[src/rtl/avalon_arb_pkg.sv]
// Shared types and constants for the two-port Avalon bus arbiter.
package avalon_arb_pkg;

    typedef enum logic [1:0] {
        IDLE = 2'd0,
        BUS  = 2'd1,
        RESP = 2'd2
    } arb_state_t;

    // Requester port indices.
    localparam logic PORT_IFETCH = 1'b0;
    localparam logic PORT_DATA   = 1'b1;

endpackage

[src/rtl/rr_pick2.sv]
// Combinational two-way round-robin winner: a lone requester always wins,
// a tie goes to the port that did not win last time.
module rr_pick2
    import avalon_arb_pkg::*;
(
    input  logic [1:0] req,
    input  logic       last,
    output logic       grant_valid,
    output logic       grant_idx
);

    // Winner selection.
    always_comb begin
        grant_valid = |req;
        grant_idx   = PORT_IFETCH;
        unique case (req)
            2'b01:   grant_idx = PORT_IFETCH;
            2'b10:   grant_idx = PORT_DATA;
            2'b11:   grant_idx = ~last;
            default: grant_idx = PORT_IFETCH;
        endcase
    end

endmodule

[src/rtl/avalon_bus_arbiter.sv]
// Two-requester Avalon-MM master arbiter: round-robin grant, latched request
// held on the bus until waitrequest drops, one-cycle done pulse, and a stall
// watchdog that aborts a transfer with an error.
module avalon_bus_arbiter
    import avalon_arb_pkg::*;
#(
    parameter int unsigned TIMEOUT = 255,
    parameter int unsigned CNT_W   = 8
) (
    input  logic        clk,
    input  logic        reset,
    input  logic        req0,
    input  logic        req1,
    input  logic        we0,
    input  logic        we1,
    input  logic [31:0] addr0,
    input  logic [31:0] addr1,
    input  logic [31:0] wdata0,
    input  logic [31:0] wdata1,
    input  logic [3:0]  be0,
    input  logic [3:0]  be1,
    output logic        done0,
    output logic        done1,
    output logic [31:0] rdata0,
    output logic [31:0] rdata1,
    output logic        err0,
    output logic        err1,
    output logic        busy,
    output logic        owner,
    output logic [31:0] address,
    output logic        read,
    output logic        write,
    output logic [31:0] writedata,
    output logic [3:0]  byteenable,
    input  logic        waitrequest,
    input  logic [31:0] readdata
);

    localparam logic [CNT_W-1:0] TIMEOUT_W = CNT_W'(TIMEOUT);

    arb_state_t        r_state, w_state_d;
    logic              r_owner, w_owner_d;
    logic              r_last,  w_last_d;
    logic              r_we,    w_we_d;
    logic [31:0]       r_addr,  w_addr_d;
    logic [31:0]       r_wdata, w_wdata_d;
    logic [3:0]        r_be,    w_be_d;
    logic [31:0]       r_rdata, w_rdata_d;
    logic              r_err,   w_err_d;
    logic [CNT_W-1:0]  r_cnt,   w_cnt_d;

    logic              w_grant_valid;
    logic              w_grant_idx;
    logic [CNT_W-1:0]  w_cnt_inc;
    logic              w_in_bus;
    logic              w_in_resp;

    rr_pick2 u_rr_pick2 (
        .req         ({req1, req0}),
        .last        (r_last),
        .grant_valid (w_grant_valid),
        .grant_idx   (w_grant_idx)
    );

    // Next-state logic for the FSM and the latched request.
    always_comb begin
        w_state_d = r_state;
        w_owner_d = r_owner;
        w_last_d  = r_last;
        w_we_d    = r_we;
        w_addr_d  = r_addr;
        w_wdata_d = r_wdata;
        w_be_d    = r_be;
        w_rdata_d = r_rdata;
        w_err_d   = r_err;
        w_cnt_d   = r_cnt;
        // Saturating increment so a disabled watchdog never wraps.
        w_cnt_inc = (r_cnt == {CNT_W{1'b1}}) ? r_cnt : r_cnt + 1'b1;

        unique case (r_state)
            IDLE: begin
                if (w_grant_valid) begin
                    w_state_d = BUS;
                    w_owner_d = w_grant_idx;
                    w_last_d  = w_grant_idx;
                    w_we_d    = w_grant_idx ? we1    : we0;
                    w_addr_d  = w_grant_idx ? addr1  : addr0;
                    w_wdata_d = w_grant_idx ? wdata1 : wdata0;
                    w_be_d    = w_grant_idx ? be1    : be0;
                    w_cnt_d   = '0;
                    w_err_d   = 1'b0;
                    w_rdata_d = '0;
                end
            end
            BUS: begin
                if (!waitrequest) begin
                    w_rdata_d = r_we ? 32'h0 : readdata;
                    w_state_d = RESP;
                end else begin
                    w_cnt_d = w_cnt_inc;
                    if ((TIMEOUT != 0) && (w_cnt_inc == TIMEOUT_W)) begin
                        w_err_d   = 1'b1;
                        w_rdata_d = '0;
                        w_state_d = RESP;
                    end
                end
            end
            RESP: begin
                w_state_d = IDLE;
            end
            default: begin
                w_state_d = IDLE;
            end
        endcase
    end

    // State registers; strobes derive from r_state so reset drops them at once.
    always_ff @(posedge clk or negedge reset) begin
        if (!reset) begin
            r_state <= IDLE;
            r_owner <= PORT_IFETCH;
            r_last  <= PORT_DATA;
            r_we    <= 1'b0;
            r_addr  <= '0;
            r_wdata <= '0;
            r_be    <= '0;
            r_rdata <= '0;
            r_err   <= 1'b0;
            r_cnt   <= '0;
        end else begin
            r_state <= w_state_d;
            r_owner <= w_owner_d;
            r_last  <= w_last_d;
            r_we    <= w_we_d;
            r_addr  <= w_addr_d;
            r_wdata <= w_wdata_d;
            r_be    <= w_be_d;
            r_rdata <= w_rdata_d;
            r_err   <= w_err_d;
            r_cnt   <= w_cnt_d;
        end
    end

    // Bus and requester-side outputs decoded from the current state.
    always_comb begin
        w_in_bus   = (r_state == BUS);
        w_in_resp  = (r_state == RESP);
        busy       = (r_state != IDLE);
        owner      = r_owner;
        address    = w_in_bus ? r_addr  : 32'h0;
        writedata  = w_in_bus ? r_wdata : 32'h0;
        byteenable = w_in_bus ? r_be    : 4'h0;
        read       = w_in_bus & ~r_we;
        write      = w_in_bus &  r_we;
        done0      = w_in_resp & (r_owner == PORT_IFETCH);
        done1      = w_in_resp & (r_owner == PORT_DATA);
        err0       = done0 & r_err;
        err1       = done1 & r_err;
        rdata0     = done0 ? r_rdata : 32'h0;
        rdata1     = done1 ? r_rdata : 32'h0;
    end

endmodule

[config.mk]
export PLATFORM = asap7
export DESIGN_NAME = avalon_bus_arbiter
export DESIGN_NICKNAME = d
export VERILOG_FILES = /design/src/rtl/avalon_arb_pkg.sv /design/src/rtl/rr_pick2.sv /design/src/rtl/avalon_bus_arbiter.sv
export SDC_FILE = /design/constraint.sdc
export NUM_CORES = 1
export LEC_CHECK = 0
export ABC_AREA = 0
export BUFFER_PORTS_ARGS = -buffer_cell BUFx4_ASAP7_75t_R
export CORE_ASPECT_RATIO = 0.7
export CORE_MARGIN = 1
export CORE_UTILIZATION = 46
export CORNER = WC
export CTS_CLUSTER_DIAMETER = 8
export DETAILED_ROUTE_END_ITERATION = 10
export PLACE_DENSITY_LB_ADDON = 0.15
export SLEW_MARGIN = 20
export SYNTH_ARGS = -nofsm -noshare
export SYNTH_HDL_FRONTEND = slang
export SYNTH_HIERARCHICAL = 1
export SYNTH_MINIMUM_KEEP_SIZE = 0
export SYNTH_SLANG_ARGS = --single-unit
export TNS_END_PERCENT = 5
[constraint.sdc]
# times in ps, capacitances in fF
create_clock -name clk -period 395 [get_ports clk]
set_clock_uncertainty 15 [all_clocks]
set_input_delay 39.5 -clock clk [delete_from_list [all_inputs] [get_ports clk]]
set_output_delay 39.5 -clock clk [all_outputs]
set_load 5 [all_outputs]
==> qor.yml, run 1 <==
detailed_routing:
  num_vias: 10160
  drc: 0
  routed_wl_mm: 3.164
  detail_route.wl_per_cell_um: 1.946
  drtPass1Iterations: 4
  ant_nets: 0
  drt_iter0_markers: 242
  vias_per_cell: 6.248
layout:
  num-nets-final: 1698
  fillers: 856
  layout-drive-gt1-share_pct: 55.79
  stdcell_count: 1626
  syn2layout_area_growth_pct: 76.09
  n_antenna_cell: 0
sta:
  whs_ps: 1.042
  setup-violations-final: 179
  period_needed_ps: 492.3
  max_slew_margin_pct: 47.71
  min_period_over_period_pct: 124.6
  fin_ws_ps: -97.31
  rsz0062_at_grt: "true"
  tightest_slew_ps: 167.3
  clock.fmax_mhz: 2031
  maxSlewViolCount: 0
  finalHoldViolations: 0
yosys:
  syn_inst: 746
  ys_ff_latch: 114
  synth_area_um2: 98.43
  synth_cell_types: 24
  seq_area_frac_synth_pct: 43.90
  synth.area.top_cells: "DFFASRHQNx1 (44%), NOR2x1 (12%), AOI21x1 (8.4%), OA211x2 (8.3%), NAND2x1 (6.6%)"
  yosysWarnings: 33
  synth_largest_area_cell: "DFFASRHQNx1"
  synth_top_area_share_pct: 43.90
  avgSynthCellArea_um2: 0.1319
critical_path:
  r2r_start: "r_cnt[7]$_DFFE_PN0P_"
  crit_type: "reg2out"
  rr_worst_depth: 5
  crit_required_ps: 341
  r2r_slack_ps: -15
  cp.arrival_ps: 438
  cp_max_fo: 19
  endpoint_kind: "primary output"
  startpoint_type: "flip-flop"
  rr_endpoint: "r_rdata[19]$_DFFE_PN0P_"
global_route:
  grt-ovfl-total: 0
  grt_max_degree: 57
  grt_pass1_vias: 9208
  grt_pass1_wl_mm: 4.489
  gr-usage-all-layers_pct: 12.77
floorplanning:
  die_x_um: 19.48
  die_h_um: 14.24
  die_area_um2: 277.4
  rows: 45
  ios: 315
  start_util_pct: 46.45
  core_area_um2: 211.9
worst_hold_path:
  hold_depth: 5
  hold_class: "in2reg"
  holdPathEnd: "r_wdata[2]$_DFFE_PN0P_"
  hp-start: "wdata1[2]"
cts:
  h-tree-depth: 4
  cts_tree: "done"
  cts_num_sinks: 114
  root_buffer: "BUFx4"
  clock_latency_ps: 123
  clk_pin_slew_worst_paths_ps: 20
  numCtsBuffers: 17
  cts_buffer_depth: 2
status:
  violations: "negative setup slack"
  status: "finished, violations left"
power_and_ir_drop:
  pwr-share-comb_pct: 54.3
  p_int_w: 0.001055
  p_sw_w: 0.0007427
  switching_share_pct: 41.25
  p_leak_nw: 2317
  p_per_area_nw_per_um2: 10390
  clockPowerShare_pct: 17.3
  vdd_ir_drop_max_mv: 4.461
  power_frac_seq_pct: 28.4
place:
  dp.cells: 1217
  gp_congestion: 0.5494
  io_buffers: 314
  dp_hpwl_mm: 1.935
run:
  cap_viol_max_count: 0
[timing repair]
action	4_1_cts	5_1_grt
setup endpoints to repair	170	230
endpoints found under the hold margin	158	78
hold buffers	252	121
setup buffers	4	0
pin swaps	22	3
[through the flow]
stage	TNS (ps)	worst slack, ps	total power [W]	cell area (um2)	utilization (%)
after global placement	-71.74	-4.103	0.001381	135.6	64.00
after global routing	-14660	-112.9	0.001854	173.3	81.79
final	-12016	-97.31	0.001800	173.3	81.79
after floorplan	-2334	-55.36	0.001121	103.4	-
after detailed placement	-212.6	-10.02	0.001388	135.6	64.00
after CTS	-11561	-94.62	0.001774	164.1	77.42
[power by group through the flow]
| stage | registers (W) | clock network (W) | logic, W |
|---|---|---|---|
| floorplan | 0.000505 | 0 | 0.000616 |
| global placement | 0.000512 | 0 | 0.000869 |
| detailed placement | 0.000513 | 0 | 0.000875 |
| CTS | 0.000510 | 0.000312 | 0.000952 |
| global route | 0.000519 | 0.000323 | 0.00101 |
| finish | 0.000512 | 0.000311 | 0.000978 |
[metal layers]
| metal | wire length [um] | share of wire, % | track usage, % |
|---|---|---|---|
| M2 | 958 | 30 | 25.67 |
| M3 | 1597 | 50 | 25.85 |
| M4 | 400 | 13 | 6.073 |
| M5 | 208 | 6.6 | 5.124 |
| M6 | 0 | 0 | 0 |
| M7 | 0 | 0 | 0 |
[layout make-up]
cell class              count  area [um2]  share of cell area, %
repair buffers            739       69.47                  40.08
flip-flops and latches    114       43.22                  24.93
multi-input cells         422       42.70                  24.64
inverters                 115       5.074                  2.927
tie cells                 114       4.986                  2.877
clock buffers              26       4.782                  2.759
well taps                  90       2.624                  1.514
clock inverters             6      0.4666                 0.2692
[worst max-delay path, stage by stage, from the launching register on]
cell	delay, ps
DFFASRHQNx1	94
BUFx6f	40
OR3x1	57
BUFx10	51
NOR2x1	27
BUFx6f	34
[cells in the mapped netlist]
cell type and number:
AND2x2 2, AND3x1 5, AO21x1 5, AO221x2 1, AO32x1 35, AOI21x1 71, BUFx2 59, BUFx3 30
BUFx4f 1, BUFx6f 4, DFFASRHQNx1 114, INVx1 113, INVx2 2, NAND2x1 74, NOR2x1 136, OA211x2 70
OA21x2 1, OAI21x1 7, OAI22x1 1, OR2x2 3, OR3x1 7, OR4x1 2, OR5x1 2, TIEHIx1 1
[worst max-delay path by stage]
stage                                      start                      to  slack [ps]  depth (start not counted)
after detailed placement    r_cnt[5]$_DFFE_PN0P_  r_rdata[8]$_DFFE_PN0P_         -10                          5
after global placement      r_cnt[5]$_DFFE_PN0P_  r_rdata[7]$_DFFE_PN0P_          -4                          5
after CTS                 r_state[1]$_DFFE_PN0P_               rdata1[3]         -95                          5
after floorplan             r_cnt[6]$_DFFE_PN0P_  r_rdata[1]$_DFFE_PN0P_         -55                          6
final                     r_state[1]$_DFFE_PN0P_               rdata0[3]         -97                          5
after global routing      r_state[1]$_DFFE_PN0P_              rdata1[10]        -113                          5
[cells by family (layout without fill, tap and decap cells)]
family                 count (synthesis)  in the layout  synth area share (%)
AO/OA/AOI/OAI                        191            191                 22.54
AND/OR/NAND/NOR                      231            231                 20.62
flip-flops                           114            114                 43.90
buffers and inverters                209            886                 12.89
other                                  1            114               0.04444
[cell usage in the layout (no fill, tap or decap)]
cell type	Yosys	final
BUFx10	0	25
BUFx8	0	2
OA21x2	1	1
BUFx6f	4	104
OR3x1	7	7
BUFx4	0	228
BUFx5	0	1
AND2x2	2	2
NAND2x2	0	1
OAI22x1	1	1
OAI21x1	7	7
AOI21x1	71	71
NAND2x1	74	73
INVx1	113	112
BUFx12f	0	3
AO221x2	1	1
OR2x2	3	3
OR5x1	2	2
BUFx3	30	5
TIEHIx1	1	114
NOR2x1	136	134
AND3x2	0	3
DFFASRHQNx1	114	114
AO32x1	35	35
OA211x2	70	70
INVx3	0	4
BUFx2	59	395
OR4x1	2	2
NOR2x2	0	2
AND3x1	5	2
AO21x1	5	5
INVx4	0	2
BUFx4f	1	2
INVx2	2	3
[sequential cells by signal (all words and copies together), names as in the netlist, 2 cells and up]
| signal | flops |
|---|---|
| r_addr | 32 |
| r_rdata | 32 |
| r_wdata | 32 |
| r_cnt | 8 |
| r_be | 4 |
| r_state | 2 |
Power figures use the tool's default switching activity.
==> run 2: changes to the inputs <==
--- a/config.mk
+++ b/config.mk
@@ -7,9 +7,11 @@
 export LEC_CHECK = 0
 export ABC_AREA = 0
 export BUFFER_PORTS_ARGS = -buffer_cell BUFx4_ASAP7_75t_R
+export CELL_PAD_IN_SITES_DETAIL_PLACEMENT = 1
+export CELL_PAD_IN_SITES_GLOBAL_PLACEMENT = 1
 export CORE_ASPECT_RATIO = 0.7
 export CORE_MARGIN = 1
-export CORE_UTILIZATION = 46
+export CORE_UTILIZATION = 34
 export CORNER = WC
 export CTS_CLUSTER_DIAMETER = 8
 export DETAILED_ROUTE_END_ITERATION = 10
==> run 2 against run 1 <==
The flow still finishes with violations (negative setup slack). Cell area fell by 0.26%. Wire length up 15%. Fmax shrank 4.1%. Via count increased by 0.52%. Flip-flop and latch count stayed put. Register-to-register slack improved by 7 ps. Clock power is 5% lower. Sequential share of layout area grew 0.065 points. Worst hold slack improved by 5.3 ps. Utilization fell by 21 points. Global-route usage shrank 2.2 points. Setup slack worse by 21 ps. Critical endpoint is now rdata0[23]. Largest cell class unchanged.
==> qor.yml, run 2 (same netlist as run 1, synthesis figures left out) <==
status:
  status: "finished, violations left"  # unchanged
  violations: "negative setup slack"  # unchanged
critical_path:
  critPathLaunch: "r_state[1]$_DFFE_PN0P_"  # unchanged
  r2r_start: "r_cnt[6]$_DFFE_PN0P_"  # was r_cnt[7]$_DFFE_PN0P_
  startpoint_type: "flip-flop"  # unchanged
  crit_required_ps: 341  # about the same
  cp.arrival_ps: 459  # was 438 ps
  endpoint_kind: "primary output"  # unchanged
  cp_max_fo: 10  # was 19
  crit_type: "reg2out"  # unchanged
sta:
  max_slew_margin_pct: 47.62  # was 47.71%
  clock.fmax_mhz: 1948  # was 2031 MHz
  fin_ws_ps: -118.3  # was -97.31 ps
  setup-violations-final: 157  # was 179
  maxSlewViolCount: 0  # unchanged
  finalHoldViolations: 0  # unchanged
  period_needed_ps: 513.3  # was 492.3 ps
  tightest_slew_ps: 167.6  # was 167.3 ps
  whs_ps: 6.378  # was 1.042 ps
  rsz0062_at_grt: "true"  # unchanged
  min_period_over_period_pct: 129.9  # was 124.6%
cts:
  cts_num_sinks: 114  # unchanged
  numCtsBuffers: 17  # unchanged
  root_buffer: "BUFx4"  # unchanged
  clk_pin_slew_worst_paths_ps: 22  # was 20 ps
  clock_latency_ps: 122  # was 123 ps
  cts_buffer_depth: 2  # unchanged
  cts_tree: "done"  # unchanged
  h-tree-depth: 4  # unchanged
layout:
  layout-drive-gt1-share_pct: 55.84  # was 55.79%
  top_regs: "r_addr (32), r_rdata (32), r_wdata (32)"  # unchanged
  n_antenna_cell: 0  # unchanged
  layout_common_cells: "BUFx2 (395), BUFx4 (254), NOR2x1 (136)"  # was BUFx2 (395), BUFx4 (228), NOR2x1 (134)
  stdcell_count: 1644  # was 1,626
  num-nets-final: 1702  # was 1,698
  syn2layout_area_growth_pct: 75.63  # was 76.09%
  fin_area_um2: 172.9  # was 173.3 um2
  final_common_cell: "BUFx2"  # unchanged
floorplanning:
  die_h_um: 16.24  # was 14.24 um
  core_area_um2: 285.1  # was 211.9 um2
  start_util_pct: 34.53  # was 46.45%
  die_area_um2: 362.6  # was 277.4 um2
  rows: 52  # was 45
  ios: 315  # unchanged
  die_x_um: 22.34  # was 19.48 um
worst_hold_path:
  hold_class: "in2reg"  # unchanged
  hp-start: "we1"  # was wdata1[2]
detailed_routing:
  ant_nets: 0  # unchanged
  routed_wl_mm: 3.642  # was 3.164 mm
  vias_per_cell: 6.212  # was 6.248
  num_vias: 10210  # was 10.16k
  drtPass1Iterations: 4  # unchanged
  drt_iter0_markers: 252  # was 242
  drc: 0  # unchanged
  detail_route.wl_per_cell_um: 2.215  # was 1.946 um
global_route:
  grt_pass1_vias: 9239  # was 9,208
  grt_max_degree: 44  # was 57
  grt_pass1_wl_mm: 4.907  # was 4.489 mm
  gr-usage-all-layers_pct: 10.62  # was 12.77%
  grt-ovfl-total: 0  # unchanged
power_and_ir_drop:
  vdd_ir_drop_max_mv: 3.489  # was 4.461 mV
  p_leak_nw: 2279  # was 2317 nW
  total_power_w: 0.001774  # was 0.001800 W
  p_per_area_nw_per_um2: 10260  # was 10,390 nW/um2
place:
  place_ws_ps: -7.721  # was -10.02 ps
  dp_hpwl_mm: 2.193  # was 1.935 mm
  place_area_um2: 136.1  # was 135.6 um2
  dp.cells: 1231  # was 1,217
  io_buffers: 314  # unchanged
  gp_congestion: 0.5504  # was 0.5494
run:
  cap_viol_max_count: 0  # unchanged
-- run 2: metrics by stage --
| step | utilization (%) | setup TNS [ps] |
|---|---|---|
| after floorplan | - | -2334 |
| after global placement | 47.74 | 0 |
| after detailed placement | 47.74 | -148.8 |
| after CTS | 57.00 | -13649 |
| after global routing | 60.64 | -16709 |
| final | 60.64 | -13470 |
-- run 2: layout make-up --
class                           count  area [um2]
Clock buffer                       21       3.995
Sequential cell                   114       43.22
Tie cell                          114       4.986
Tap cell                          104       3.033
Fill cell                        2232       112.2
Clock inverter                     11      0.9477
Inverter                          115       5.088
Timing Repair Buffer              743       69.07
Multi-Input combinational cell    422       42.54
-- run 2: where the power goes --
group	switching [W]	internal (W)	total (W)
combinational	0.000528	0.000437	0.000967
sequential	0.000104	0.000409	0.000512
clock	0.000121	0.000174	0.000295
total	0.000753	0.00102	0.00177
-- run 2: final timing paths --
path | endpoint | slack [ps] | cells past startpoint
setup / recovery | rdata0[23] | -118 | 5
hold / removal | r_we$_DFFE_PN0P_ | 6 | 5
setup reg to reg | r_rdata[5]$_DFFE_PN0P_ | -8 | 5
hold reg to reg | r_wdata[13]$_DFFE_PN0P_ | 71 | 1
max in group asynchronous | r_last$_DFFE_PN1P_ | 248 | 5
min in group asynchronous | r_addr[3]$_DFFE_PN0P_ | 14 | 5
-- run 2: worst max-delay path: stages (launching register included) --
cell and delay [ps]:
DFFASRHQNx1 108, BUFx6f 42, OR3x2 68, BUFx10 47
NOR2x1 19, BUFx4 46
-- run 2: per-layer routing --
layer  up-vias  track usage, %  wire, um  share of wire (%)
M1        3843               -         -                  -
M2        5521           22.23      1263                 35
M3         623           21.36      1834                 50
M4         221           4.527       332                9.1
M5           2           3.850       211                5.8
M6           2               0         0                  0
M7           -               0         0                  0
-- run 2: what timing repair did --
item	in CTS	in global routing
pin swaps	2	27
hold endpoints to repair	149	78
cloned	0	1
setup buffers	0	3
setup endpoints to repair	173	239
hold buffers	253	124
==> run 3: changes to the inputs <==
--- a/config.mk
+++ b/config.mk
@@ -10,7 +10,7 @@
 export CELL_PAD_IN_SITES_DETAIL_PLACEMENT = 1
 export CELL_PAD_IN_SITES_GLOBAL_PLACEMENT = 1
 export CORE_ASPECT_RATIO = 0.7
-export CORE_MARGIN = 1
+export CORE_MARGIN = 1.2
 export CORE_UTILIZATION = 34
 export CORNER = WC
 export CTS_CLUSTER_DIAMETER = 8
==> run 3 against run 2 <==
Cell area increased by 0.78%. Global-route usage increased by 0.19 points. The run still ends with negative setup slack unresolved. Flip-flop and latch count unchanged. Via count increased by 2.8%. Clock power increased by 12%. Utilization increased by 0.63 points. Critical path depth unchanged. First-iteration DRC count decreased by 17%. Final cell count increased by 0.55%. Power increased by 3.5%. Clock-buffer cell count increased by 10.
==> qor.yml, run 3 (same netlist as run 1, synthesis figures left out) <==
place:
  io_buffers: 314  # unchanged
  dp.cells: 1233  # was 1,231
  gp_congestion: 0.5478  # was 0.5504
  dp_hpwl_mm: 2.284  # was 2.193 mm
  place_area_um2: 136.5  # was 136.1 um2
power_and_ir_drop:
  p_leak_nw: 2299  # was 2279 nW
  p_per_area_nw_per_um2: 10540  # was 10,260 nW/um2
  clockPowerShare_pct: 18.0  # was 16.6%
  vdd_ir_drop_max_mv: 4.522  # was 3.489 mV
  switching_share_pct: 40.97  # was 42.43%
  p_int_w: 0.001081  # was 0.001019 W
  pwr-share-comb_pct: 54.0  # was 54.5%
  p_sw_w: 0.0007520  # was 0.0007528 W
  total_power_w: 0.001836  # was 0.001774 W
  power_frac_seq_pct: 28.0  # was 28.9%
cts:
  clk_pin_slew_worst_paths_ps: 20  # was 22 ps
  root_buffer: "BUFx4"  # unchanged
  numCtsBuffers: 17  # unchanged
  clock_latency_ps: 122  # about the same
  cts_buffer_depth: 2  # unchanged
  cts_num_sinks: 114  # unchanged
  h-tree-depth: 4  # unchanged
  cts_tree: "done"  # unchanged
layout:
  stdcell_count: 1653  # was 1,644
  layout-drive-gt1-share_pct: 56.10  # was 55.84%
  final_common_cell: "BUFx2"  # unchanged
  utilization_pct: 61.28  # was 60.64%
  fin_area_um2: 174.2  # was 172.9 um2
  layout_common_cells: "BUFx2 (404), BUFx4 (255), NOR2x1 (136)"  # was BUFx2 (395), BUFx4 (254), NOR2x1 (136)
  syn2layout_area_growth_pct: 76.99  # was 75.63%
  num-nets-final: 1712  # was 1,702
  n_antenna_cell: 0  # unchanged
  top_regs: "r_addr (32), r_rdata (32), r_wdata (32)"  # unchanged
worst_hold_path:
  hold_depth: 5  # unchanged
  holdPathEnd: "r_wdata[31]$_DFFE_PN0P_"  # was r_we$_DFFE_PN0P_
  hp-start: "wdata0[31]"  # was we1
  hold_class: "in2reg"  # unchanged
critical_path:
  rr_endpoint: "r_addr[23]$_DFFE_PN0P_"  # was r_rdata[5]$_DFFE_PN0P_
  startpoint_type: "flip-flop"  # unchanged
  crit_path_cell_trace: "BUFx3, OR3x2, BUFx10, NOR2x1, BUFx4"  # was BUFx6f, OR3x2, BUFx10, NOR2x1, BUFx4
  r2r_start: "r_state[1]$_DFFE_PN0P_"  # was r_cnt[6]$_DFFE_PN0P_
  endpoint_kind: "primary output"  # unchanged
  crit_required_ps: 341  # about the same
  r2r_slack_ps: -28  # was -8 ps
  slowest_stage: "DFFASRHQNx1"  # unchanged
  crit_type: "reg2out"  # unchanged
  rr_worst_depth: 6  # was 5
  cp.arrival_ps: 450  # was 459 ps
  cp_max_fo: 10  # unchanged
  max_stage_delay_ps: 97  # was 108 ps
  critPathLaunch: "r_state[1]$_DFFE_PN0P_"  # unchanged
global_route:
  grt_pass1_wl_mm: 5.157  # was 4.907 mm
  grt_pass1_vias: 9624  # was 9,239
  gr-usage-all-layers_pct: 10.80  # was 10.62%
  grt-ovfl-total: 0  # unchanged
  grt_max_degree: 38  # was 44
sta:
  fin_ws_ps: -109.8  # was -118.3 ps
  finalHoldViolations: 0  # unchanged
  max_slew_margin_pct: 45.79  # was 47.62%
  clock.fmax_mhz: 1981  # was 1948 MHz
  rsz0062_at_grt: "true"  # unchanged
  period_needed_ps: 504.8  # was 513.3 ps
  tightest_slew_ps: 173.5  # was 167.6 ps
  setup-violations-final: 215  # was 157
  min_period_over_period_pct: 127.8  # was 129.9%
  maxSlewViolCount: 0  # unchanged
detailed_routing:
  wl_m3_mm: 1.970  # was 1.834 mm
  detail_route.wl_per_cell_um: 2.360  # was 2.215 um
  ant_nets: 0  # unchanged
  dr_wl_m4_um: 420  # was 332 um
  m2_length_mm: 1.271  # was 1.263 mm
  num_vias: 10490  # was 10.21k
  drt_iter0_markers: 208  # was 252
  vias_per_cell: 6.348  # was 6.212
  drtPass1Iterations: 4  # unchanged
  drc: 0  # unchanged
  routed_wl_mm: 3.901  # was 3.642 mm
floorplanning:
  start_util_pct: 34.62  # was 34.53%
  core_area_um2: 284.3  # was 285.1 um2
  die_h_um: 16.64  # was 16.24 um
  ios: 315  # unchanged
  die_area_um2: 378.2  # was 362.6 um2
  die_x_um: 22.74  # was 22.34 um
  rows: 52  # unchanged
status:
  violations: "negative setup slack"  # unchanged
  status: "finished, violations left"  # unchanged
run:
  cap_viol_max_count: 0  # unchanged
==> run 3: changes by cell type in the layout (fill, tap and decap cells not counted), sizes merged <==
cell	previous run	this run
BUF	764	784
INV	126	115
==> run 3: through the flow <==
stage	hold slack, ps	setup TNS, ps	setup WS, ps
2_1_floorplan	-18.34	-2334	-55.36
3_3_place_gp	47.95	0	0.3205
3_5_place_dp	48.14	-46.44	-3.860
4_1_cts	-32.07	-13348	-105.6
5_1_grt	-0.6545	-17039	-128.5
6_report	2.256	-13533	-109.8
==> run 3: repair_timing <==
| item | CTS | global route |
|---|---|---|
| pin swaps | 2 | 13 |
| endpoints found under the hold margin | 162 | 78 |
| endpoints found under the setup margin | 171 | 242 |
| setup buffers | 4 | 7 |
| gates cloned | 0 | 1 |
| hold buffers | 255 | 122 |
==> run 3: how the worst max path moves through the flow <==
stage,to,slack (ps),depth (start not counted)
2_1_floorplan,r_rdata[1]$_DFFE_PN0P_,-55,6
3_3_place_gp,r_rdata[6]$_DFFE_PN0P_,0.3,5
3_5_place_dp,r_rdata[4]$_DFFE_PN0P_,-4,5
4_1_cts,rdata0[28],-106,5
5_1_grt,err0,-129,5
6_report,err0,-110,5
==> run 3: critical path: cells and delay by family, from the launching register on <==
family / cells / cell delay, ps
simple gates: 2 / 88
buf+inv: 3 / 140
flops: 1 / 97
==> run 3: routing by layer <==
layer | share of wire [%] | global-route usage (%) | up-vias
M1 | - | - | 3862
M2 | 33 | 21.88 | 5669
M3 | 50 | 21.53 | 706
M4 | 11 | 5.310 | 252
M5 | 6.1 | 4.344 | 4
M6 | 0 | 0 | 0
M7 | 0 | 0 | -
==> run 3: final cells by class <==
type | count | area (um2)
Inverter | 115 | 5.074
Multi-Input combinational cell | 422 | 42.69
Timing Repair Buffer | 753 | 69.63
Fill cell | 2252 | 110.1
Sequential cell | 114 | 43.22
Tie cell | 114 | 4.986
Clock buffer | 31 | 5.584
Tap cell | 104 | 3.033
==> run 3: power by group through the flow <==
stage / clock network, W / logic (W) / registers [W]
after CTS: 0.000335 / 0.000946 / 0.000511
after detailed placement: 0 / 0.000891 / 0.000515
after floorplan: 0 / 0.000616 / 0.000505
final: 0.000331 / 0.000991 / 0.000514
after global placement: 0 / 0.000887 / 0.000513
after global routing: 0.000344 / 0.00103 / 0.000521
